This design was run with a modified .lib file in place of the original IHP SG13G2 PDK's. Gate delays, capacitances and power were changed (see the excerpt below), so these are not the results of the original IHP SG13G2. The PDK's .lef, .gds and wire RC files are unchanged.

==> config.mk <==
export PLATFORM = ihp-sg13g2
export DESIGN_NAME = mem_access_unit
export DESIGN_NICKNAME = d
export VERILOG_FILES = /design/src/rtl/minisys_pkg.sv /design/src/rtl/mem_lane_align.sv /design/src/rtl/mem_access_unit.sv
export SDC_FILE = /design/constraint.sdc
export NUM_CORES = 1
export LEC_CHECK = 0
export BUFFER_PORTS_ARGS = -buffer_cell sg13g2_buf_4
export CORE_MARGIN = 20
export CORE_UTILIZATION = 54
export CTS_CLUSTER_DIAMETER = 80
export DETAILED_ROUTE_END_ITERATION = 12
export GPL_TIMING_DRIVEN = 0
export LIB_FILES = /design/modified/sg13g2_stdcell_typ_1p20V_25C.lib
export PLACE_DENSITY = 0.88
export SYNTH_ARGS = -nofsm -noshare
export SYNTH_HDL_FRONTEND = slang
export SYNTH_SLANG_ARGS = --single-unit
==> constraint.sdc <==
create_clock -name clock -period 2.8 [get_ports clock]
set_clock_uncertainty 0.2 [all_clocks]
set_input_delay 0.42 -clock clock [delete_from_list [all_inputs] [get_ports clock]]
set_output_delay 0.42 -clock clock [all_outputs]
set_load 0.01 [all_outputs]
==> src/rtl/minisys_pkg.sv <==
// Shared encodings for the MEM-stage access path: access size codes, FSM states
// and the alignment rule used by both the lane aligner and the access FSM.
package minisys_pkg;

    localparam logic [1:0] SZ_BYTE = 2'b00;
    localparam logic [1:0] SZ_HALF = 2'b01;
    localparam logic [1:0] SZ_WORD = 2'b10;

    typedef enum logic [1:0] {
        ST_IDLE = 2'b00,
        ST_WAIT = 2'b01,
        ST_DONE = 2'b10
    } state_t;

    // Size code 2'b11 behaves as a word access.
    function automatic logic is_misaligned(input logic [1:0] size, input logic [1:0] off);
        logic bad;
        case (size)
            SZ_BYTE: bad = 1'b0;
            SZ_HALF: bad = off[0];
            default: bad = (off != 2'b00);
        endcase
        return bad;
    endfunction

endpackage

==> src/rtl/mem_lane_align.sv <==
// Combinational byte-lane logic: store enables/replication, load lane extract
// with sign/zero extension, and misalignment detection.
module mem_lane_align
    import minisys_pkg::*;
(
    input  logic [1:0]  i_size,
    input  logic        i_unsigned,
    input  logic [1:0]  i_off,
    input  logic [31:0] i_sdata,
    input  logic [31:0] i_rdata,
    output logic [3:0]  o_be,
    output logic [31:0] o_wdata,
    output logic [31:0] o_ldata,
    output logic        o_misalign
);

    logic [7:0] w_lane [4];

    genvar gi;
    generate
        for (gi = 0; gi < 4; gi++) begin : g_lane
            assign w_lane[gi] = i_rdata[8*gi +: 8];
        end
    endgenerate

    logic [7:0]  w_byte;
    logic [15:0] w_half;

    assign w_byte     = w_lane[i_off];
    assign w_half     = i_off[1] ? i_rdata[31:16] : i_rdata[15:0];
    assign o_misalign = is_misaligned(i_size, i_off);

    always_comb begin
        o_be    = 4'b1111;
        o_wdata = i_sdata;
        o_ldata = i_rdata;
        case (i_size)
            SZ_BYTE: begin
                o_be    = 4'b0001 << i_off;
                o_wdata = {4{i_sdata[7:0]}};
                o_ldata = i_unsigned ? {24'b0, w_byte} : {{24{w_byte[7]}}, w_byte};
            end
            SZ_HALF: begin
                o_be    = i_off[1] ? 4'b1100 : 4'b0011;
                o_wdata = {2{i_sdata[15:0]}};
                o_ldata = i_unsigned ? {16'b0, w_half} : {{16{w_half[15]}}, w_half};
            end
            default: ;
        endcase
    end

endmodule

==> src/rtl/mem_access_unit.sv <==
// MEM-stage data-memory access engine: req/ack bus transaction with pipeline stall,
// bounded wait (bus error on timeout) and aligned, extended load data for MEM/WB.
module mem_access_unit
    import minisys_pkg::*;
#(
    parameter int TIMEOUT = 15
) (
    input  logic        clock,
    input  logic        reset,
    input  logic        EX_MEM_MemRead,
    input  logic        EX_MEM_MemWrite,
    input  logic [1:0]  EX_MEM_Size,
    input  logic        EX_MEM_Unsigned,
    input  logic [31:0] MEM_ALU_Result,
    input  logic [31:0] EX_MEM_StoreData,
    input  logic        dmem_ack,
    input  logic [31:0] dmem_rdata,
    output logic        dmem_req,
    output logic        dmem_we,
    output logic [31:0] dmem_addr,
    output logic [3:0]  dmem_be,
    output logic [31:0] dmem_wdata,
    output logic [31:0] MEM_MemData,
    output logic        MEM_Stall,
    output logic        MEM_AddrErr,
    output logic        MEM_BusErr
);

    localparam int CNT_W = $clog2(TIMEOUT + 1);
    localparam logic [CNT_W-1:0] CNT_LAST = CNT_W'(TIMEOUT - 1);

    state_t           r_state;
    logic [CNT_W-1:0] r_cnt;
    logic [31:0]      r_addr;
    logic [1:0]       r_size;
    logic             r_uns;
    logic             r_we;
    logic [31:0]      r_sdata;
    logic [31:0]      r_load;
    logic             r_buserr;

    logic        w_wait;
    logic [31:0] w_addr;
    logic [1:0]  w_size;
    logic        w_uns;
    logic        w_we;
    logic [31:0] w_sdata;
    logic [3:0]  w_be;
    logic [31:0] w_wdata;
    logic [31:0] w_ldata;
    logic [31:0] w_capture;
    logic        w_misalign;
    logic        w_memop;
    logic        w_access;
    logic        w_req;

    // While waiting, the bus is driven from the copies latched at launch.
    assign w_wait  = (r_state == ST_WAIT);
    assign w_addr  = w_wait ? r_addr  : MEM_ALU_Result;
    assign w_size  = w_wait ? r_size  : EX_MEM_Size;
    assign w_uns   = w_wait ? r_uns   : EX_MEM_Unsigned;
    assign w_we    = w_wait ? r_we    : EX_MEM_MemWrite;
    assign w_sdata = w_wait ? r_sdata : EX_MEM_StoreData;

    mem_lane_align u_align (
        .i_size     (w_size),
        .i_unsigned (w_uns),
        .i_off      (w_addr[1:0]),
        .i_sdata    (w_sdata),
        .i_rdata    (dmem_rdata),
        .o_be       (w_be),
        .o_wdata    (w_wdata),
        .o_ldata    (w_ldata),
        .o_misalign (w_misalign)
    );

    assign w_memop   = EX_MEM_MemRead | EX_MEM_MemWrite;
    assign w_access  = w_memop & ~w_misalign;
    assign w_capture = w_we ? 32'b0 : w_ldata;
    // Gating with reset makes the request drop the instant reset asserts.
    assign w_req     = reset & (((r_state == ST_IDLE) & w_access) | w_wait);

    assign dmem_req    = w_req;
    assign dmem_we     = w_req & w_we;
    assign dmem_addr   = w_req ? {w_addr[31:2], 2'b00} : 32'b0;
    assign dmem_be     = w_req ? w_be : 4'b0000;
    assign dmem_wdata  = w_req ? w_wdata : 32'b0;
    assign MEM_Stall   = w_req;
    assign MEM_AddrErr = reset & w_memop & w_misalign;
    assign MEM_MemData = (r_state == ST_DONE) ? r_load : 32'b0;
    assign MEM_BusErr  = (r_state == ST_DONE) & r_buserr;

    always_ff @(posedge clock or negedge reset) begin
        if (!reset) begin
            r_state  <= ST_IDLE;
            r_cnt    <= '0;
            r_addr   <= '0;
            r_size   <= SZ_BYTE;
            r_uns    <= 1'b0;
            r_we     <= 1'b0;
            r_sdata  <= '0;
            r_load   <= '0;
            r_buserr <= 1'b0;
        end else begin
            case (r_state)
                ST_IDLE: begin
                    if (w_access) begin
                        r_addr   <= MEM_ALU_Result;
                        r_size   <= EX_MEM_Size;
                        r_uns    <= EX_MEM_Unsigned;
                        r_we     <= EX_MEM_MemWrite;
                        r_sdata  <= EX_MEM_StoreData;
                        r_cnt    <= '0;
                        r_buserr <= 1'b0;
                        if (dmem_ack) begin
                            r_load  <= w_capture;
                            r_state <= ST_DONE;
                        end else begin
                            r_state <= ST_WAIT;
                        end
                    end
                end
                ST_WAIT: begin
                    if (dmem_ack) begin
                        r_load  <= w_capture;
                        r_state <= ST_DONE;
                    end else if (r_cnt == CNT_LAST) begin
                        r_load   <= '0;
                        r_buserr <= 1'b1;
                        r_state  <= ST_DONE;
                    end else begin
                        r_cnt <= r_cnt + 1'b1;
                    end
                end
                ST_DONE: begin
                    r_buserr <= 1'b0;
                    r_state  <= ST_IDLE;
                end
                default: r_state <= ST_IDLE;
            endcase
        end
    end

endmodule

==> ihp-sg13g2_excerpts/config.mk <==
# Excerpt of ihp-sg13g2/config.mk
# The design's config.mk overrides what is set with ?=.
export DONT_USE_CELLS += \
sg13g2_lgcp_1 \
sg13g2_sighold \
sg13g2_slgcp_1 \
sg13g2_dfrbp_2
export IO_PLACER_V ?= Metal2
export IO_PLACER_H ?= Metal3
export CORE_MARGIN ?= 17.5
export PLACE_DENSITY ?= 0.65
export MIN_ROUTING_LAYER    ?= Metal2
export MAX_ROUTING_LAYER    ?= Metal5
==> ihp-sg13g2_excerpts/tech.lef <==
# Excerpt of ihp-sg13g2/lef/sg13g2_tech.lef
LAYER Metal1
  TYPE ROUTING ;
  DIRECTION HORIZONTAL ;
  PITCH 0.42 ;
  WIDTH 0.16 ;
END Metal1
LAYER Metal2
  TYPE ROUTING ;
  DIRECTION VERTICAL ;
  PITCH 0.48 ;
  WIDTH 0.20 ;
END Metal2
LAYER Metal3
  TYPE ROUTING ;
  DIRECTION HORIZONTAL ;
  PITCH 0.42 ;
  WIDTH 0.20 ;
END Metal3
LAYER Metal4
  TYPE ROUTING ;
  DIRECTION VERTICAL ;
  PITCH 0.48 ;
  WIDTH 0.20 ;
END Metal4
LAYER Metal5
  TYPE ROUTING ;
  DIRECTION HORIZONTAL ;
  PITCH 0.42 ;
  WIDTH 0.20 ;
END Metal5
# Excerpt of ihp-sg13g2/lef/sg13g2_stdcell.lef
SITE CoreSite
  CLASS CORE ;
  SIZE 0.48 BY 3.78 ;
END CoreSite
==> ihp-sg13g2_excerpts/setRC.tcl <==
# Excerpt of ihp-sg13g2/setRC.tcl
# Resistance in kohm and capacitance in pF, per um of wire. Final timing uses extracted values instead.
set_layer_rc -layer Metal2 -resistance 2.53519E-03 -capacitance 1.69121E-04
set_layer_rc -layer Metal3 -resistance 1.54329E-03 -capacitance 1.82832E-04
set_layer_rc -layer Metal4 -resistance 6.31424E-04 -capacitance 1.66454E-04
set_layer_rc -layer Metal5 -resistance 6.84051E-04 -capacitance 8.57431E-05
set_wire_rc -signal -resistance 2.07259E-03 -capacitance 1.73072E-04
set_wire_rc -clock -resistance 2.48603E-03 -capacitance 1.44812E-04
==> ihp-sg13g2_excerpts/modified/cells.lib <==
/* modified .lib: these are not the original PDK's values */
/* Excerpt of the modified library that the flow read. It holds, for a selection of cell families,
   the type with the most total area after synthesis of run 1. Some cells of the worst setup path
   after layout of run 1 are included. Delay tables are given for some arcs of that path, cut to the
   rows and columns near its slews and loads. Of an arc's conditions, only those that set its delay
   on the path are kept. The other tables are samples, cut to their first index points. Other cells,
   attributes and tables are omitted. */
/* /design/modified/sg13g2_stdcell_typ_1p20V_25C.lib (modified) */
library (sg13g2_stdcell_typ_1p20V_25C) {
  delay_model : table_lookup;
  capacitive_load_unit (1,pf);
  leakage_power_unit : "1pW";
  time_unit : "1ns";
  voltage_unit : "1V";
  input_threshold_pct_fall : 50;
  input_threshold_pct_rise : 50;
  nom_voltage : 1.2;
  output_threshold_pct_fall : 50;
  output_threshold_pct_rise : 50;
  slew_lower_threshold_pct_fall : 20;
  slew_lower_threshold_pct_rise : 20;
  slew_upper_threshold_pct_fall : 80;
  slew_upper_threshold_pct_rise : 80;
  power_lut_template (POWER_7x7ds1) {
    variable_1 : input_transition_time;
    variable_2 : total_output_net_capacitance;
  }
  lu_table_template (TIMING_DELAY_7x7ds1) {
    variable_1 : input_net_transition;
    variable_2 : total_output_net_capacitance;
  }
  power_lut_template (passive_POWER_7x1ds1) {
    variable_1 : input_transition_time;
  }
  cell (sg13g2_a21oi_1) {
    area : 9.072;
    cell_leakage_power : 209.493;
    pin (Y) {
      direction : "output";
      function : "!((A1*A2)+B1)";
      timing () {
        related_pin : "B1";
        timing_sense : negative_unate;
        timing_type : combinational;
        when : "(A1 * !A2)";
        cell_rise (TIMING_DELAY_7x7ds1) {
          index_1 ("0.0186, 0.0966, 0.174");
          index_2 ("0.001, 0.0234");
          values ( \
            "0.073458, 0.295284", \
            "0.118647, 0.353778", \
            "0.146184, 0.40956" \
          );
        }
      }
    }
    pin (A1) {
      direction : "input";
      capacitance : 0.00195905;
      rise_capacitance : 0.00194085;
      fall_capacitance : 0.00197725;
    }
    pin (A2) {
      direction : "input";
      capacitance : 0.00198217;
      rise_capacitance : 0.00201228;
      fall_capacitance : 0.00195205;
    }
    pin (B1) {
      direction : "input";
      capacitance : 0.00187089;
      rise_capacitance : 0.00191672;
      fall_capacitance : 0.00182506;
    }
  }
  cell (sg13g2_a21oi_2) {
    area : 14.5152;
    pin (Y) {
      direction : "output";
      function : "!((A1*A2)+B1)";
      timing () {
        related_pin : "A1";
        timing_sense : negative_unate;
        timing_type : combinational;
        cell_fall (TIMING_DELAY_7x7ds1) {
          index_1 ("0.0186, 0.0966");
          index_2 ("0.001, 0.0468");
          values ( \
            "0.0599169, 0.221824", \
            "0.105782, 0.291596" \
          );
        }
      }
    }
    pin (A1) {
      direction : "input";
      capacitance : 0.00377848;
      rise_capacitance : 0.00374277;
      fall_capacitance : 0.00381417;
    }
    pin (A2) {
      direction : "input";
      capacitance : 0.00395218;
      rise_capacitance : 0.00401138;
      fall_capacitance : 0.00389298;
    }
    pin (B1) {
      direction : "input";
      capacitance : 0.00366607;
      rise_capacitance : 0.00375807;
      fall_capacitance : 0.00357406;
    }
  }
  cell (sg13g2_and2_1) {
    area : 9.072;
    cell_leakage_power : 210.543;
    pin (X) {
      direction : "output";
      function : "(A*B)";
      timing () {
        related_pin : "A";
        timing_sense : positive_unate;
        timing_type : combinational;
        cell_rise (TIMING_DELAY_7x7ds1) {
          index_1 ("0.0186, 0.0966");
          index_2 ("0.001, 0.0234");
          values ( \
            "0.121324, 0.2472", \
            "0.180232, 0.307888" \
          );
        }
      }
    }
    pin (A) {
      direction : "input";
      capacitance : 0.00213575;
      rise_capacitance : 0.00213727;
      fall_capacitance : 0.00213422;
    }
    pin (B) {
      direction : "input";
      capacitance : 0.00213034;
      rise_capacitance : 0.00217518;
      fall_capacitance : 0.0020855;
    }
  }
  cell (sg13g2_buf_1) {
    area : 7.2576;
    pin (X) {
      direction : "output";
      function : "A";
      timing () {
        related_pin : "A";
        timing_sense : positive_unate;
        timing_type : combinational;
        cell_fall (TIMING_DELAY_7x7ds1) {
          index_1 ("0.0186, 0.0966, 0.174");
          index_2 ("0.001, 0.0234, 0.039, 0.0648");
          values ( \
            "0.0737776, 0.151047, 0.199884, 0.280235", \
            "0.119674, 0.19899, 0.247919, 0.328335", \
            "0.147589, 0.22885, 0.277931, 0.358561" \
          );
        }
      }
    }
    pin (A) {
      direction : "input";
      capacitance : 0.00156174;
      rise_capacitance : 0.00158198;
      fall_capacitance : 0.00154149;
    }
  }
  cell (sg13g2_buf_8) {
    area : 23.5872;
    cell_leakage_power : 699.617;
    pin (X) {
      direction : "output";
      function : "A";
      timing () {
        related_pin : "A";
        timing_sense : positive_unate;
        timing_type : combinational;
        cell_fall (TIMING_DELAY_7x7ds1) {
          index_1 ("0.0186, 0.0966, 0.174, 0.3294");
          index_2 ("0.001, 0.1872");
          values ( \
            "0.0882571, 0.180018", \
            "0.140277, 0.233731", \
            "0.174912, 0.271396", \
            "0.224944, 0.328271" \
          );
        }
      }
    }
    pin (A) {
      direction : "input";
      capacitance : 0.00591039;
      rise_capacitance : 0.00600911;
      fall_capacitance : 0.00581168;
    }
  }
  cell (sg13g2_dfrbpq_1) {
    area : 48.9888;
    cell_leakage_power : 597.304;
    pin (Q) {
      direction : "output";
      function : "IQ";
    }
    pin (CLK) {
      direction : "input";
      capacitance : 0.00235423;
      rise_capacitance : 0.00252395;
      fall_capacitance : 0.00215622;
      internal_power () {
        rise_power (passive_POWER_7x1ds1) {
          index_1 ("0.0186, 0.0966, 0.174");
          values ( \
            "0.00872697, 0.0084218, 0.00844265" \
          );
        }
      }
    }
    pin (D) {
      direction : "input";
      capacitance : 0.00120668;
      rise_capacitance : 0.0011981;
      fall_capacitance : 0.00121526;
    }
    pin (RESET_B) {
      direction : "input";
      capacitance : 0.00432366;
      rise_capacitance : 0.0043321;
      fall_capacitance : 0.00431662;
    }
    ff (IQ,IQN) {
      clear : "RESET_B'";
      clocked_on : "CLK";
      next_state : "D";
    }
  }
  cell (sg13g2_dfrbpq_2) {
    area : 50.8032;
    pin (Q) {
      direction : "output";
      function : "IQ";
      timing () {
        related_pin : "CLK";
        timing_sense : non_unate;
        timing_type : rising_edge;
        cell_fall (TIMING_DELAY_7x7ds1) {
          index_1 ("0.0186, 0.0966");
          index_2 ("0.001, 0.0468, 0.078");
          values ( \
            "0.328588, 0.451463, 0.520529", \
            "0.402615, 0.525348, 0.594489" \
          );
        }
      }
    }
    pin (CLK) {
      direction : "input";
      capacitance : 0.0023622;
      rise_capacitance : 0.00253221;
      fall_capacitance : 0.00216385;
    }
    pin (D) {
      direction : "input";
      capacitance : 0.00120979;
      rise_capacitance : 0.00120133;
      fall_capacitance : 0.00121825;
    }
    pin (RESET_B) {
      direction : "input";
      capacitance : 0.00436111;
      rise_capacitance : 0.00436992;
      fall_capacitance : 0.00435378;
    }
    ff (IQ,IQN) {
      clear : "RESET_B'";
      clocked_on : "CLK";
      next_state : "D";
    }
  }
  cell (sg13g2_inv_1) {
    area : 5.4432;
    cell_leakage_power : 117.816;
    pin (Y) {
      direction : "output";
      function : "!(A)";
      timing () {
        related_pin : "A";
        timing_sense : negative_unate;
        timing_type : combinational;
        cell_rise (TIMING_DELAY_7x7ds1) {
          index_1 ("0.0186, 0.0966, 0.174");
          index_2 ("0.001, 0.0234");
          values ( \
            "0.0312583, 0.129043", \
            "0.0605468, 0.193616", \
            "0.0751781, 0.244766" \
          );
        }
      }
    }
    pin (A) {
      direction : "input";
      capacitance : 0.00240866;
      rise_capacitance : 0.00245213;
      fall_capacitance : 0.0023652;
    }
  }
  cell (sg13g2_mux2_1) {
    area : 18.144;
    cell_leakage_power : 413.85;
    pin (X) {
      direction : "output";
      function : "(!S*A0)+(S*A1)";
      timing () {
        related_pin : "S";
        timing_sense : negative_unate;
        timing_type : combinational;
        when : "(A0 * !A1)";
        cell_rise (TIMING_DELAY_7x7ds1) {
          index_1 ("0.0186, 0.0966, 0.174");
          index_2 ("0.001, 0.0234");
          values ( \
            "0.174499, 0.279054", \
            "0.224783, 0.329496", \
            "0.256055, 0.360728" \
          );
        }
      }
      internal_power () {
        related_pin : "S";
        rise_power (POWER_7x7ds1) {
          index_1 ("0.0186, 0.0966");
          index_2 ("0.001, 0.0234, 0.039");
          values ( \
            "0.00771525, 0.00803876, 0.00806214", \
            "0.00763762, 0.00794472, 0.00799436" \
          );
        }
      }
    }
    pin (A0) {
      direction : "input";
      capacitance : 0.0025303;
      rise_capacitance : 0.00256894;
      fall_capacitance : 0.00249165;
    }
    pin (A1) {
      direction : "input";
      capacitance : 0.002625;
      rise_capacitance : 0.00266348;
      fall_capacitance : 0.00258651;
    }
    pin (S) {
      direction : "input";
      capacitance : 0.00459578;
      rise_capacitance : 0.0046379;
      fall_capacitance : 0.00455367;
    }
  }
  cell (sg13g2_nand2_1) {
    area : 7.2576;
    cell_leakage_power : 113.744;
    pin (Y) {
      direction : "output";
      function : "!(A*B)";
      internal_power () {
        related_pin : "B";
        rise_power (POWER_7x7ds1) {
          index_1 ("0.0186, 0.0966");
          index_2 ("0.001, 0.0234, 0.039");
          values ( \
            "0.00151534, 0.00162995, 0.00161078", \
            "0.00139683, 0.0015242, 0.00152824" \
          );
        }
      }
    }
    pin (A) {
      direction : "input";
      capacitance : 0.00245304;
      rise_capacitance : 0.00248849;
      fall_capacitance : 0.00241759;
    }
    pin (B) {
      direction : "input";
      capacitance : 0.0025314;
      rise_capacitance : 0.00263163;
      fall_capacitance : 0.00243117;
    }
  }
  cell (sg13g2_nand2b_2) {
    area : 14.5152;
    pin (Y) {
      direction : "output";
      function : "!(!A_N*B)";
      timing () {
        related_pin : "A_N";
        timing_sense : positive_unate;
        timing_type : combinational;
        cell_fall (TIMING_DELAY_7x7ds1) {
          index_1 ("0.0186, 0.0966, 0.174");
          index_2 ("0.001, 0.0468");
          values ( \
            "0.123794, 0.276703", \
            "0.179909, 0.333148", \
            "0.218352, 0.373477" \
          );
        }
      }
    }
    pin (A_N) {
      direction : "input";
      capacitance : 0.00186973;
      rise_capacitance : 0.00189728;
      fall_capacitance : 0.00184219;
    }
    pin (B) {
      direction : "input";
      capacitance : 0.00477331;
      rise_capacitance : 0.00485212;
      fall_capacitance : 0.0046945;
    }
  }
  cell (sg13g2_nor2_1) {
    area : 7.2576;
    cell_leakage_power : 160.872;
    pin (Y) {
      direction : "output";
      function : "!(A+B)";
      timing () {
        related_pin : "A";
        timing_sense : negative_unate;
        timing_type : combinational;
        cell_rise (TIMING_DELAY_7x7ds1) {
          index_1 ("0.0186, 0.0966, 0.174");
          index_2 ("0.001, 0.0234");
          values ( \
            "0.0486596, 0.200584", \
            "0.0761083, 0.236686", \
            "0.0910229, 0.268187" \
          );
        }
      }
    }
    pin (A) {
      direction : "input";
      capacitance : 0.0026758;
      rise_capacitance : 0.00265072;
      fall_capacitance : 0.00270088;
    }
    pin (B) {
      direction : "input";
      capacitance : 0.00256877;
      rise_capacitance : 0.00263364;
      fall_capacitance : 0.0025039;
    }
  }
  cell (sg13g2_o21ai_1) {
    area : 9.072;
    cell_leakage_power : 189.96;
    pin (Y) {
      direction : "output";
      function : "!((A1+A2)*B1)";
      timing () {
        related_pin : "A1";
        timing_sense : negative_unate;
        timing_type : combinational;
        cell_rise (TIMING_DELAY_7x7ds1) {
          index_1 ("0.0186, 0.0966, 0.174");
          index_2 ("0.001, 0.0234");
          values ( \
            "0.0882308, 0.295188", \
            "0.12586, 0.337962", \
            "0.150327, 0.37457" \
          );
        }
      }
    }
    pin (A1) {
      direction : "input";
      capacitance : 0.00273096;
      rise_capacitance : 0.00280599;
      fall_capacitance : 0.00265593;
    }
    pin (A2) {
      direction : "input";
      capacitance : 0.00270589;
      rise_capacitance : 0.00285731;
      fall_capacitance : 0.00255446;
    }
    pin (B1) {
      direction : "input";
      capacitance : 0.0025998;
      rise_capacitance : 0.00267269;
      fall_capacitance : 0.00252691;
    }
  }
  cell (sg13g2_or2_1) {
    area : 9.072;
    cell_leakage_power : 144.768;
    pin (X) {
      direction : "output";
      function : "(A+B)";
      timing () {
        related_pin : "A";
        timing_sense : positive_unate;
        timing_type : combinational;
        cell_rise (TIMING_DELAY_7x7ds1) {
          index_1 ("0.0186, 0.0966, 0.174");
          index_2 ("0.001, 0.0234, 0.039");
          values ( \
            "0.082859, 0.179841, 0.243688", \
            "0.13749, 0.235241, 0.299166", \
            "0.172721, 0.27175, 0.335614" \
          );
        }
      }
    }
    pin (A) {
      direction : "input";
      capacitance : 0.00162938;
      rise_capacitance : 0.00162314;
      fall_capacitance : 0.00163561;
    }
    pin (B) {
      direction : "input";
      capacitance : 0.0015161;
      rise_capacitance : 0.00155031;
      fall_capacitance : 0.00148188;
    }
  }
  cell (sg13g2_tielo) {
    area : 7.2576;
    cell_leakage_power : 52.0632;
    pin (L_LO) {
      direction : "output";
      function : "0";
    }
  }
  cell (sg13g2_xor2_1) {
    area : 14.5152;
    cell_leakage_power : 282.77;
    pin (X) {
      direction : "output";
      function : "(A^B)";
      timing () {
        related_pin : "A";
        timing_sense : non_unate;
        timing_type : combinational;
        cell_rise (TIMING_DELAY_7x7ds1) {
          index_1 ("0.0186, 0.0966, 0.174");
          index_2 ("0.001, 0.0234");
          values ( \
            "0.0769313, 0.249774", \
            "0.114415, 0.293135", \
            "0.137354, 0.329635" \
          );
        }
      }
    }
    pin (A) {
      direction : "input";
      capacitance : 0.00442386;
      rise_capacitance : 0.00447651;
      fall_capacitance : 0.0043712;
    }
    pin (B) {
      direction : "input";
      capacitance : 0.00395442;
      rise_capacitance : 0.00401691;
      fall_capacitance : 0.00389193;
    }
  }
}
Results with the modified .lib:
Yosys cells after proc, flatten, opt, wreduce, memory -nomap -nowiden
Index checks and enable logic that the tools add are counted.
{ "classes": {"addsub": 1, "order_cmp": 1, "eq_ne": 10, "shift": 1, "n_mux": 39, "bitwise": 11, "reduce_logical": 10} }
{ "ops": {"columns": ["operator", "n"], "rows": [
  ["2-to-1 mux 32 bit", 12],
  ["case mux 32 bit (2 select lines)", 3],
  ["2-to-1 mux 4 bit", 5],
  ["binary-select mux 8 bit (select 2 bit)", 1],
  ["2-to-1 mux 16 bit", 1],
  ["2-to-1 mux 8 bit", 2],
  ["case mux 4 bit (2 select lines)", 2],
  ["AND reduction 4 bit", 3],
  ["2-to-1 mux 2 bit", 5],
  ["inequality test 2 bit (second input constant)", 4],
  ["bitwise AND 1 bit", 7],
  ["2-to-1 mux 1 bit", 5],
  ["adder 4 x 1 -> 4 bit (second input constant)", 1],
  ["equality test 2 x 1 -> 1 bit (second input constant)", 2],
  ["equality test 4 bit (second input constant)", 1],
  ["logical NOT 2 bit", 2],
  ["case mux 2 bit (2 select lines)", 1],
  ["AND reduction 2 bit", 2],
  ["nonzero test 2 bit", 2],
  ["<< shifter 1 x 2 -> 4 bit (first input constant)", 1],
  ["greater-or-equal comparator 3 bit (second input constant)", 1],
  ["inequality test 3 x 2 -> 1 bit (second input constant)", 1],
  ["inverter 2 -> 3 bit", 1],
  ["case mux 1 bit (3 select lines)", 1],
  ["6 further kinds", 7]
]} }
{ "totals": {"regBits": 107, "input_bits": 104, "out_inout_bits": 105, "elab_cells": 82} }

Longest topological paths before layout
Gate-level depths: netlist of run 1.
{ "depth": {"depth_word": 12, "ltp_mapped": 12, "ltp_nobuf": 7} }

Modules after synthesis
Synthesis of run 1 repeated with hierarchy kept, for this count alone.
{ "hier_totals": {"cells_unflattened": 728, "area_unflattened_um2": 12422.5} }
{ "by_module_without_submodules": {"columns": ["mod", "n_inst", "cells_per_inst", "area_per_inst_um2", "seq_area_each_um2"], "rows": [
  ["mem_access_unit", 1, 530, 10389.2, 5241.8],
  ["mem_lane_align", 1, 198, 2033.3, 0.0]
]} }

Worst setup path before layout of run 1
Ideal clock, no wire load.
{ "synth_timing": {"path_kind": "reg2out", "from": "reg r_state[1]", "to": "out dmem_addr[27]", "t_arrival_ns": 2.036, "required_ns": 2.180, "path_slack_ns": 0.144, "stages_incl_launch_ff": 13, "path_buffers": 6, "path_cell_list": "dfrbpq_1 -> buf_16 -> nand2b_2 -> buf_8 -> mux2_1 -> a21o_1 -> buf_4 -> a21oi_1 -> nand2b_1 -> buf_2 -> buf_8 -> buf_8 -> a21oi_1"} }
{ "synth_between": {"elab_chain_len": 10, "elab_cells_between_ends": 14, "cone_classes": "eq/ne: 2; mux: 4; bitwise: 5; reduce/logical: 3"} }
{ "synth_lines": {"columns": ["item", "line", "rtl"], "rows": [
  ["from (decl)", "mem_access_unit.sv:32", "state_t r_state;"],
  ["from (signal assigned)", "mem_access_unit.sv:95", "r_state <= ST_IDLE;"],
  ["from (signal assigned)", "mem_access_unit.sv:117", "r_state <= ST_DONE;"],
  ["from (signal assigned)", "mem_access_unit.sv:119", "r_state <= ST_WAIT;"],
  ["equality test 2 x 1 -> 1 bit", "mem_access_unit.sv:58", "assign w_wait = (r_state == ST_WAIT);"],
  ["2-to-1 mux 2 bit / 2-to-1 mux 32 bit (equally long branches)", "mem_access_unit.sv:60, mem_access_unit.sv:59", null],
  ["equality test 2 x 1 -> 1 bit, or another cell as far along", "minisys_pkg.sv:18", "case (size)"],
  ["case mux 1 bit (2 select lines)", "minisys_pkg.sv:18", null],
  ["inverter 1 bit", "mem_access_unit.sv:78", "assign w_access = w_memop & ~w_misalign;"],
  ["bitwise AND 1 bit", "mem_access_unit.sv:78", null],
  ["bitwise AND 1 bit", "mem_access_unit.sv:81", "assign w_req = reset & (((r_state == ST_IDLE) & w_access) | w_wait);"],
  ["bitwise OR 1 bit", "mem_access_unit.sv:81", null],
  ["bitwise AND 1 bit", "mem_access_unit.sv:81", null],
  ["2-to-1 mux 32 bit *", "mem_access_unit.sv:85", "assign dmem_addr = w_req ? {w_addr[31:2], 2'b00} : 32'b0;"],
  ["to (decl)", "mem_access_unit.sv:20", "output logic [31:0] dmem_addr,"]
]} }
Every way passes the cells marked *; elsewhere a longest branch is shown, timed or not.

Worst setup path after layout of run 1
{ "layout_timing": {"from": "reg r_state[1]", "to": "out dmem_addr[18]"} }
Same word-level chain as after synthesis.

The excerpt's cells in the synthesized netlist of run 1
{ "synth_cell_usage": {"columns": ["lib_cell", "n", "area_um2"], "rows": [
  ["dfrbpq_1", 107, 5241.8],
  ["mux2_1", 99, 1796.3],
  ["nand2_1", 142, 1030.6],
  ["a21oi_1", 59, 535.2],
  ["and2_1", 50, 453.6],
  ["o21ai_1", 41, 372.0],
  ["buf_8", 14, 330.2],
  ["buf_1", 43, 312.1],
  ["nor2_1", 31, 225.0],
  ["xor2_1", 3, 43.5],
  ["inv_1", 6, 32.7],
  ["or2_1", 3, 27.2],
  ["nand2b_2", 1, 14.5],
  ["tielo", 1, 7.3],
  ["other types (16)", 147, 1641.4],
  ["total", 747, 12063.3]
]} }

Cell delays on the worst setup path of the routed design of run 1
With extracted wires. A load is pins plus wire; the timer also models wire resistance, so a delay can differ from the table's value at that load.
{ "layout_launch": {"path_kind": "reg2out", "launch_clock_arrival_ns": 0.3786} }
{ "layout_path_arcs": {"columns": ["lib_cell", "pins", "edge_in_out", "input_wire_delay_ns", "in_slew_ns", "load_cap_pF", "arc_delay_ns", "t_out_ns"], "rows": [
  ["dfrbpq_2", "CLK -> Q", "rise -> fall", 0.0000, 0.0450, 0.0162, 0.3943, 0.7730],
  ["nand2b_2", "A_N -> Y", "fall -> fall", 0.0004, 0.0743, 0.0115, 0.1990, 0.9724],
  ["buf_8", "A -> X", "fall -> fall", 0.0002, 0.0722, 0.0384, 0.1423, 1.1148],
  ["mux2_1", "S -> X", "fall -> rise", 0.0007, 0.0427, 0.0107, 0.2353, 1.3508],
  ["a21o_1", "A1 -> X", "rise -> rise", 0.0001, 0.0931, 0.0105, 0.2406, 1.5916],
  ["a21oi_2", "A1 -> Y", "rise -> fall", 0.0002, 0.0934, 0.0065, 0.1263, 1.7181],
  ["nand2b_2", "A_N -> Y", "fall -> fall", 0.0001, 0.0839, 0.0137, 0.2130, 1.9312],
  ["buf_8", "A -> X", "fall -> fall", 0.0003, 0.0992, 0.0315, 0.1566, 2.0881],
  ["buf_1", "A -> X", "fall -> fall", 0.0005, 0.0409, 0.0236, 0.1649, 2.2535],
  ["buf_8", "A -> X", "fall -> fall", 0.0010, 0.1112, 0.0199, 0.1564, 2.4109],
  ["buf_8", "A -> X", "fall -> fall", 0.0001, 0.0365, 0.0531, 0.1258, 2.5368],
  ["a21oi_1", "B1 -> Y", "fall -> rise", 0.0006, 0.0483, 0.0112, 0.1934, 2.7308],
  ["buf_4", "A -> X", "rise -> rise", 0.0002, 0.1948, 0.0126, 0.2211, 2.9522]
]} }
{ "layout_path_end": {"t_arrival_ns": 2.9523, "required_ns": 2.1800, "path_slack_ns": -0.7723} }

Results with the modified .lib:
==> results.sh, run 1 <==
export IMPL_synth_top_area_cell="dfrbpq_1"
export IMPL_fmax_ghz=0.280
export IMPL_place_congestion=0.602
export IMPL_power_leakage_nw=476
export IMPL_routedWlPerCell_um=50.8
export IMPL_postSynthAreaPerCell_um2=16.1
export IMPL_totalWireLength_mm=57.1
export IMPL_rsz0062_at_grt="true"
export IMPL_critPathRequiredTime_ns=2.18
export IMPL_ant_nets=0
export IMPL_p_per_area_nw_per_um2=379
export IMPL_min_period_ns=3.57
export IMPL_via_per_inst=7.97
export IMPL_clock_latency_ns=0.38
export IMPL_initial_core_util=0.563
export IMPL_min_delay_path_depth=2
export IMPL_failed_checks="max-fanout violations, negative setup slack"
export IMPL_maxCapViolations=0
export IMPL_wl_metal4_mm=11.1
export IMPL_nets=1226
export IMPL_num_antenna_cells=0
export IMPL_irDropWorstVdd_mv=9.53
export IMPL_worst_pin_slew_ns=0.389
export IMPL_setup_slack_ns=-0.772
export IMPL_drv_fanout=1
export IMPL_num_rows=38
export IMPL_crit_buf_inv=6
export IMPL_drt_iter0_drc=1298
export IMPL_timing_final_setup_violations=173
export IMPL_yosysSeqAreaShare=0.435
export IMPL_grt_antenna_before_repair=0
export IMPL_drv_slew=0
export IMPL_cp_arrival_ns=2.95
export IMPL_synth_cell_type_count=30
export IMPL_yosysTopAreaCellShare=0.435
export IMPL_crit_cells=12
export IMPL_die_y_um=189
export IMPL_grtUsageTotal=0.163
export IMPL_nWellTaps=0
export IMPL_cp_end_kind="primary output"
export IMPL_finalCritPeriodShare=1.28
export IMPL_min_path_type="in2reg"
export IMPL_dp_hpwl_mm=26.8
export IMPL_ys_ff_latch=107
export IMPL_coreArea_um2=21400
export IMPL_route_detailed_drc=0
export IMPL_clock_path_buffers=2
export IMPL_synth_cells=747
export IMPL_grt_max_degree=17
export IMPL_drt_pass1_iter_count=5
export IMPL_cts_root_buffer_cell="buf_8"
export IMPL_grt_pass1_vias=7609
export IMPL_vias=8962
export IMPL_die_x_um=189
export IMPL_fin_cells=1125
export IMPL_critPathSlowestCell="dfrbpq_2"
export IMPL_crit_path_start_kind="flip-flop"
export IMPL_cts_tree="done"
export IMPL_io_pins=209
export IMPL_wl_metal3_mm=21.5
export IMPL_crit_fanout=8
export IMPL_outcome="finished, violations left"
export IMPL_wl_metal2_mm=23.8
export IMPL_cts_made_buffers=17
export IMPL_crit_chain="nand2b_2, buf_8, mux2_1, a21o_1, a21oi_2, nand2b_2, buf_8, buf_1, buf_8, buf_8, a21oi_1, buf_4"
export IMPL_grt_ovfl_total=0
export IMPL_dieArea_um2=35900
export IMPL_syn2layout_area_growth_pct=67.1
export IMPL_grt_pass1_wl_mm=64.3
export IMPL_place_inst=1021
export IMPL_cpMostUsedCell="buf_8"
export IMPL_ys_warn_count=1
export IMPL_clkSlewWorstSetupHoldPaths_ns=0.04
export IMPL_io_buffers=199
export IMPL_ys_top_cells_by_area="dfrbpq_1 (43%), mux2_1 (15%), nand2_1 (8.5%)"
export IMPL_tns_ns=-68.03
export IMPL_drive_above_1_share=0.388
export IMPL_htree_levels=4
export IMPL_syn_cell_area_um2=12100
export IMPL_numClockSinks=107
export IMPL_total_power_mw=7.64
export IMPL_max_slew_margin=0.845
export IMPL_crit_family="buffers and inverters"
export IMPL_critPathMaxStageDelay_ns=0.39
export IMPL_reg2regPathDepth=19
export IMPL_hold_violations=0
export IMPL_worstSetupPathType="reg2out"
-- per-layer routing --
layer | part of all wire | track usage | vias to the layer above
Metal5 | 0.014 | 0 | -
Metal2 | 0.42 | 0.424 | 4324
Metal4 | 0.19 | 0.0301 | 62
Metal1 | - | - | 3394
Metal3 | 0.38 | 0.226 | 1182
-- synthesized netlist by cell type --
master / number
a21o_1: 10
a21oi_1: 59
a221oi_1: 8
a22oi_1: 17
and2_1: 50
and3_1: 11
buf_1: 43
buf_16: 2
buf_2: 17
buf_4: 5
buf_8: 14
dfrbpq_1: 107
inv_1: 6
inv_4: 1
mux2_1: 99
mux2_2: 1
mux4_1: 1
nand2_1: 142
nand2b_1: 5
nand2b_2: 1
nand3_1: 50
nand3b_1: 4
nand4_1: 1
nor2_1: 31
nor2b_1: 8
nor3_1: 6
o21ai_1: 41
or2_1: 3
tielo: 1
xor2_1: 3
-- area by class of cell --
| type | instances | area, um^2 |
|---|---|---|
| plain buffers | 70 | 1390 |
| flip-flops and latches | 107 | 5240 |
| repair buffers | 366 | 6480 |
| fillers | 293 | 1290 |
| clock buffers | 17 | 749 |
| inverters | 7 | 50.8 |
| tie cells | 2 | 14.5 |
| multi-input cells | 551 | 6200 |
| clock inverters | 5 | 27.2 |
-- power breakdown --
| group | internal (mW) | switching, mW |
|---|---|---|
| Sequential | 2.40 | 0.351 |
| Clock | 0.751 | 0.489 |
| Combinational | 1.98 | 1.68 |
-- stage by stage --
| stage | hold slack (ns) | util | setup slack (ns) | area (um^2) |
|---|---|---|---|---|
| after floorplan | 0.290 | - | 0.144 | 12100 |
| after global placement | 0.307 | 0.698 | -0.277 | 15000 |
| after detailed placement | 0.317 | 0.723 | -1.40 | 15500 |
| after CTS | 0.129 | 0.869 | -0.610 | 18600 |
| after global routing | 0.123 | 0.940 | -0.858 | 20200 |
| final | 0.156 | 0.940 | -0.772 | 20200 |
-- cells by family (layout without fill, tap and decap cells) --
| logic type | count (synthesis) | count (layout) | synth area share |
|---|---|---|---|
| buf+inv | 88 | 465 | 0.0832 |
| compound gates | 135 | 135 | 0.111 |
| flops | 107 | 107 | 0.435 |
| other cells | 1 | 2 | 0.000602 |
| xor+xnor | 3 | 3 | 0.00361 |
| mux | 101 | 101 | 0.154 |
| simple gates | 312 | 312 | 0.214 |
-- flip-flops by register name, summed over array words and instances (netlist names) --
signal / count
r_addr: 32
r_buserr: 1
r_cnt: 4
r_load: 32
r_sdata: 32
r_size: 2
r_state: 2
r_uns: 1
r_we: 1
-- timing repair --
action,CTS,global route
pin swaps,23,35
endpoints found under the hold margin,0,0
gates resized for setup,296,146
setup endpoints to repair,199,200
setup buffers,35,64
hold buffers,0,0
-- worst paths after layout --
kind | from | to | slack (ns)
worst min-delay path | EX_MEM_StoreData[25] | r_sdata[25] | 0.16
worst min register to register | r_load[17] | r_load[17] | 0.36
min in group asynchronous | reset | r_size[0] | 0.47
worst max register to register | r_state[1] | r_load[10] | -0.65
max in group asynchronous | reset | r_load[21] | 0.70
worst max-delay path | r_state[1] | dmem_addr[18] | -0.77
-- layout by cell type (no fill, tap or decap), types with 2 or more instances in the layout --
| cell type | synthesis | final |
|---|---|---|
| a21oi_2 | 0 | 49 |
| nand2b_1 | 5 | 4 |
| nor2b_1 | 8 | 7 |
| and3_1 | 11 | 10 |
| buf_2 | 17 | 24 |
| buf_8 | 14 | 116 |
| a221oi_1 | 8 | 8 |
| buf_4 | 5 | 147 |
| xor2_1 | 3 | 3 |
| nand2_2 | 0 | 11 |
| buf_1 | 43 | 105 |
| or2_1 | 3 | 3 |
| nand3_1 | 50 | 50 |
| nand3b_1 | 4 | 4 |
| a21oi_1 | 59 | 10 |
| nor3_1 | 6 | 5 |
| o21ai_1 | 41 | 41 |
| nor2_1 | 31 | 14 |
| nor2_2 | 0 | 17 |
| a21o_1 | 10 | 10 |
| tielo | 1 | 2 |
| mux2_2 | 1 | 5 |
| dfrbpq_1 | 107 | 106 |
| inv_1 | 6 | 11 |
| and2_1 | 50 | 50 |
| buf_16 | 2 | 61 |
| nand2b_2 | 1 | 2 |
| nand2_1 | 142 | 131 |
| a22oi_1 | 17 | 17 |
| mux2_1 | 99 | 95 |
No activity file was read; power rests on OpenSTA's default activity.
==> run 2: changes to the inputs <==
--- a/config.mk
+++ b/config.mk
@@ -13,6 +13,7 @@
 export GPL_TIMING_DRIVEN = 0
 export LIB_FILES = /design/modified/sg13g2_stdcell_typ_1p20V_25C.lib
 export PLACE_DENSITY = 0.88
+export RECOVER_POWER = 100
 export SYNTH_ARGS = -nofsm -noshare
 export SYNTH_HDL_FRONTEND = slang
 export SYNTH_SLANG_ARGS = --single-unit
Results with the modified .lib:
==> run 2 against run 1 <==
Highest routed layer unchanged. Non-clock buffer count stayed put. Cell count did not move. Sequential share of layout area hardly changed. The run still ends with max-fanout violations, negative setup slack unresolved.
==> results.sh, run 2 (same netlist as run 1, synthesis figures left out) <==
export IMPL_drive_above_1_share=0.388
export IMPL_worst_pin_slew_ns=0.379
export IMPL_place_congestion=0.602
export IMPL_routedWlPerCell_um=50.7
export IMPL_critPathMaxStageDelay_ns=0.39
export IMPL_ant_nets=0
export IMPL_setup_slack_ns=-0.810
export IMPL_grt_pass1_vias=7609
export IMPL_min_path_type="in2reg"
export IMPL_vias=8984
export IMPL_maxCapViolations=0
export IMPL_place_inst=1021
export IMPL_min_delay_path_depth=2
export IMPL_grt_ovfl_total=0
export IMPL_reg2regPathDepth=19
export IMPL_route_detailed_drc=0
export IMPL_num_rows=38
export IMPL_io_buffers=199
export IMPL_cp_arrival_ns=2.99
export IMPL_p_per_area_nw_per_um2=379
export IMPL_die_y_um=189
export IMPL_htree_levels=4
export IMPL_top_regs="r_addr: 32 flops, r_load: 32 flops, r_sdata: 32 flops"
export IMPL_initial_core_util=0.563
export IMPL_cts_made_buffers=17
export IMPL_crit_path_start_kind="primary input"
export IMPL_grt_max_degree=17
export IMPL_fmax_ghz=0.277
export IMPL_max_slew_margin=0.849
export IMPL_finalCritPeriodShare=1.29
export IMPL_die_x_um=189
export IMPL_cts_hold_buf=0
export IMPL_crit_cells=13
export IMPL_cts_tree="done"
export IMPL_via_per_inst=7.99
export IMPL_whs_ns=0.156
export IMPL_totalWireLength_mm=57.1
export IMPL_grt_pass1_wl_mm=64.3
export IMPL_power_leakage_nw=476
export IMPL_irDropWorstVdd_mv=9.51
export IMPL_grtUsageTotal=0.163
export IMPL_clock_path_buffers=2
export IMPL_hold_violations=0
export IMPL_drv_fanout=1
export IMPL_nWellTaps=0
export IMPL_final_common_cell="buf_4"
export IMPL_drt_iter0_drc=1198
export IMPL_min_period_ns=3.61
export IMPL_num_antenna_cells=0
export IMPL_cp_end_kind="primary output"
export IMPL_multi_input_area_um2=6200
export IMPL_r2r_slack_ns=-0.64
export IMPL_clock_latency_ns=0.38
export IMPL_nets=1226
export IMPL_crit_buf_inv=10
export IMPL_critPathSlowestCell="buf_1"
export IMPL_rsz0062_at_grt="true"
export IMPL_critPathRequiredTime_ns=2.18
export IMPL_cts_root_buffer_cell="buf_8"
export IMPL_io_pins=209
export IMPL_timing_final_setup_violations=173
export IMPL_worstSetupPathType="in2out"
export IMPL_crit_family="buffers and inverters"
export IMPL_drv_slew=0
export IMPL_dieArea_um2=35900
export IMPL_final_cell_mix="buf_4 (146), nand2_1 (131), buf_8 (116)"
export IMPL_coreArea_um2=21400
export IMPL_grt_antenna_before_repair=0
export IMPL_outcome="finished, violations left"
export IMPL_crit_fanout=8
export IMPL_nFillCells=294
export IMPL_failed_checks="max-fanout violations, negative setup slack"
export IMPL_clkSlewWorstSetupHoldPaths_ns=0.04
export IMPL_dp_hpwl_mm=26.8
export IMPL_cpMostUsedCell="buf_1"
export IMPL_final_util=0.940
export IMPL_drt_pass1_iter_count=5
export IMPL_crit_chain="buf_1, buf_1, buf_1, buf_1, inv_1, nor2_1, nand2b_2, buf_8, buf_1, buf_8, buf_8, a21oi_1, buf_4"
export IMPL_fin_cells=1125
export IMPL_syn2layout_area_growth_pct=67.0
export IMPL_final_seq_area_um2=5240
export IMPL_numClockSinks=107
[run 2: stage by stage]
stage	total power [mW]	TNS [ns]	cell area, um^2	setup WS (ns)
final	7.64	-70.51	20100	-0.810
after floorplan	3.78	0	12100	0.144
after detailed placement	4.65	-143.50	15500	-1.40
after global placement	4.46	-12.77	15000	-0.277
after global routing	7.79	-82.16	20100	-0.858
after CTS	6.50	-50.25	18600	-0.610
[run 2: area by class of cell]
| class | instances | area share |
|---|---|---|
| Buffer | 70 | 0.0688 |
| Clock buffer | 17 | 0.0372 |
| Clock inverter | 5 | 0.00135 |
| Inverter | 7 | 0.00252 |
| Multi-Input combinational cell | 551 | 0.308 |
| Sequential cell | 107 | 0.260 |
| Tie cell | 2 | 0.000720 |
| Timing Repair Buffer | 366 | 0.321 |
[run 2: repair_timing]
action	CTS	global route
gates cloned	0	0
endpoints found under the hold margin	0	0
pin swaps	23	35
gates resized for setup	296	146
endpoints found under the setup margin	199	200
setup buffers	35	64
[run 2: path summary, 6_finish.rpt]
path                                       from       endpoint
max in group asynchronous                 reset     r_load[21]
max                                       reset  dmem_addr[18]
min reg2reg                          r_load[17]     r_load[17]
min                        EX_MEM_StoreData[25]    r_sdata[25]
max reg2reg                          r_state[1]     r_load[10]
min in group asynchronous                 reset      r_size[0]
[run 2: where the power goes]
part	switching, mW	internal, mW	total [mW]
logic	1.67	1.98	3.65
clock network	0.489	0.751	1.24
registers	0.348	2.40	2.75
total	2.51	5.13	7.64
[run 2: per-layer routing]
metal   up-vias  GRT usage  wire (um)
Metal5        -          0        785
Metal4       63     0.0301      11300
Metal3     1212      0.226      21500
Metal2     4316      0.424      23500
Metal1     3393          -          -
==> run 3: changes to the inputs <==
--- a/config.mk
+++ b/config.mk
@@ -14,6 +14,7 @@
 export LIB_FILES = /design/modified/sg13g2_stdcell_typ_1p20V_25C.lib
 export PLACE_DENSITY = 0.88
 export RECOVER_POWER = 100
+export SETUP_SLACK_MARGIN = 0.05
 export SYNTH_ARGS = -nofsm -noshare
 export SYNTH_HDL_FRONTEND = slang
 export SYNTH_SLANG_ARGS = --single-unit
Results with the modified .lib:
==> run 3 against run 2 <==
The flow still finishes with violations (max-fanout violations, negative setup slack). Utilization shrank 1.4 points. Total power shrank 0.98%. Via count shrank 2.8%. Clock-buffer cell count is the same. Cell area shrank 1.5%. Clock power is essentially flat. Die area is the same. Sequential power is essentially flat. Non-clock buffer count shrank 21. Worst setup slack lost 0.11 ns. Register-to-register slack is essentially flat. Critical path depth grew 2.
==> results.sh, run 3 (same netlist as run 1, synthesis figures left out) <==
export IMPL_finalCritPeriodShare=1.33
export IMPL_final_cell_mix="buf_4 (150), nand2_1 (132), buf_8 (114)"
export IMPL_crit_fanout=8
export IMPL_power_leakage_nw=482
export IMPL_grt_ovfl_total=0
export IMPL_worst_pin_slew_ns=0.407
export IMPL_drv_slew=0
export IMPL_outcome="finished, violations left"
export IMPL_die_y_um=189
export IMPL_cpMostUsedCell="buf_8"
export IMPL_cts_tree="done"
export IMPL_syn2layout_area_growth_pct=64.5
export IMPL_htree_levels=4
export IMPL_fmax_ghz=0.269
export IMPL_cp_arrival_ns=3.10
export IMPL_dp_hpwl_mm=26.8
export IMPL_via_per_inst=7.91
export IMPL_clkSlewWorstSetupHoldPaths_ns=0.05
export IMPL_grt_max_degree=17
export IMPL_dpl_cell_area_um2=15500
export IMPL_cts_hold_buf=0
export IMPL_top_regs="r_addr: 32 flops, r_load: 32 flops, r_sdata: 32 flops"
export IMPL_io_pins=209
export IMPL_final_common_cell="buf_4"
export IMPL_critPathMaxStageDelay_ns=0.39
export IMPL_min_path_type="in2reg"
export IMPL_drive_above_1_share=0.387
export IMPL_io_buffers=199
export IMPL_p_per_area_nw_per_um2=381
export IMPL_place_congestion=0.602
export IMPL_max_slew_margin=0.838
export IMPL_critPathRequiredTime_ns=2.18
export IMPL_clock_path_buffers=2
export IMPL_route_detailed_drc=0
export IMPL_worstSetupPathType="reg2out"
export IMPL_irDropWorstVdd_mv=4.85
export IMPL_final_area_um2=19800
export IMPL_grt_antenna_before_repair=0
export IMPL_drv_fanout=1
export IMPL_crit_path_start_kind="flip-flop"
export IMPL_cts_made_buffers=17
export IMPL_numClockSinks=107
export IMPL_r2r_slack_ns=-0.63
export IMPL_grt_pass1_wl_mm=67.3
export IMPL_clock_latency_ns=0.38
export IMPL_dieArea_um2=35900
export IMPL_crit_chain="buf_8, nand2b_2, buf_8, mux2_1, a21o_1, buf_8, a21oi_2, nand2b_2, buf_8, buf_16, buf_16, buf_16, buf_16, a21oi_2, buf_8"
export IMPL_final_util=0.926
export IMPL_drt_pass1_iter_count=7
export IMPL_totalWireLength_mm=55.5
export IMPL_timing_final_setup_violations=200
export IMPL_rsz0062_at_grt="true"
export IMPL_initial_core_util=0.563
export IMPL_routedWlPerCell_um=50.3
export IMPL_vias=8729
export IMPL_min_period_ns=3.72
export IMPL_grtUsageTotal=0.172
export IMPL_cts_root_buffer_cell="buf_8"
export IMPL_tns_ns=-98.63
export IMPL_failed_checks="max-fanout violations, negative setup slack"
export IMPL_num_antenna_cells=0
export IMPL_num_rows=38
export IMPL_critPathSlowestCell="dfrbpq_2"
export IMPL_nWellTaps=0
export IMPL_drt_iter0_drc=1221
export IMPL_die_x_um=189
export IMPL_setup_slack_ns=-0.922
export IMPL_fin_cells=1104
export IMPL_grt_pass1_vias=7781
export IMPL_coreArea_um2=21400
export IMPL_maxCapViolations=0
export IMPL_ant_nets=0
export IMPL_place_inst=1021
export IMPL_hold_violations=0
export IMPL_cp_end_kind="primary output"
export IMPL_nets=1205
-- run 3: worst max-delay path: cells and delay by family, from the launching register on --
kind | cells | cell delay [ns]
simple gates | 2 | 0.37
compound gates | 3 | 0.52
buf+inv | 9 | 1.18
flops | 1 | 0.39
mux | 1 | 0.22
-- run 3: stage by stage --
stage	total power [mW]	hold slack [ns]	setup WS, ns
after global routing	7.71	0.122	-1.01
after floorplan	3.78	0.290	0.144
after detailed placement	4.65	0.317	-1.40
final	7.56	0.156	-0.922
after CTS	6.50	0.129	-0.610
after global placement	4.46	0.307	-0.277
-- run 3: power by group --
| group | switching (mW) | total [mW] | internal, mW |
|---|---|---|---|
| Combinational | 1.64 | 3.59 | 1.94 |
| Sequential | 0.340 | 2.74 | 2.40 |
| Clock | 0.489 | 1.24 | 0.751 |
| Total | 2.47 | 7.56 | 5.09 |
-- run 3: what timing repair did --
item / CTS / global route
pin swaps: 20 / 21
setup endpoints to repair: 199 / 201
setup buffers: 32 / 37
gates resized for setup: 297 / 116
-- run 3: path summary, 6_finish.rpt --
kind                       cells past startpoint         startpoint       endpoint
setup reg to reg                              14         r_state[1]     r_load[24]
min in group asynchronous                      2              reset      r_size[0]
setup / recovery                              15         r_state[1]  dmem_wdata[8]
hold / removal                                 2  MEM_ALU_Result[2]      r_addr[2]
max in group asynchronous                      5              reset     r_load[18]
hold reg to reg                                2         r_load[21]     r_load[21]
-- run 3: routing by layer --
metal   wire (um)  up-vias  GRT usage  share of wire
Metal1          -     3341          -              -
Metal5        484        -    0.00252         0.0087
Metal2      23800     4247      0.443           0.43
Metal3      21000     1072      0.230           0.38
Metal4      10300       69     0.0445           0.18
-- run 3: final cells by class --
cell class | count | area [um^2]
repair buffers | 338 | 6130
multi-input cells | 551 | 6170
tie cells | 2 | 14.5
fillers | 331 | 1600
clock inverters | 5 | 27.2
inverters | 7 | 49.0
plain buffers | 77 | 1460
flip-flops and latches | 107 | 5240
clock buffers | 17 | 749
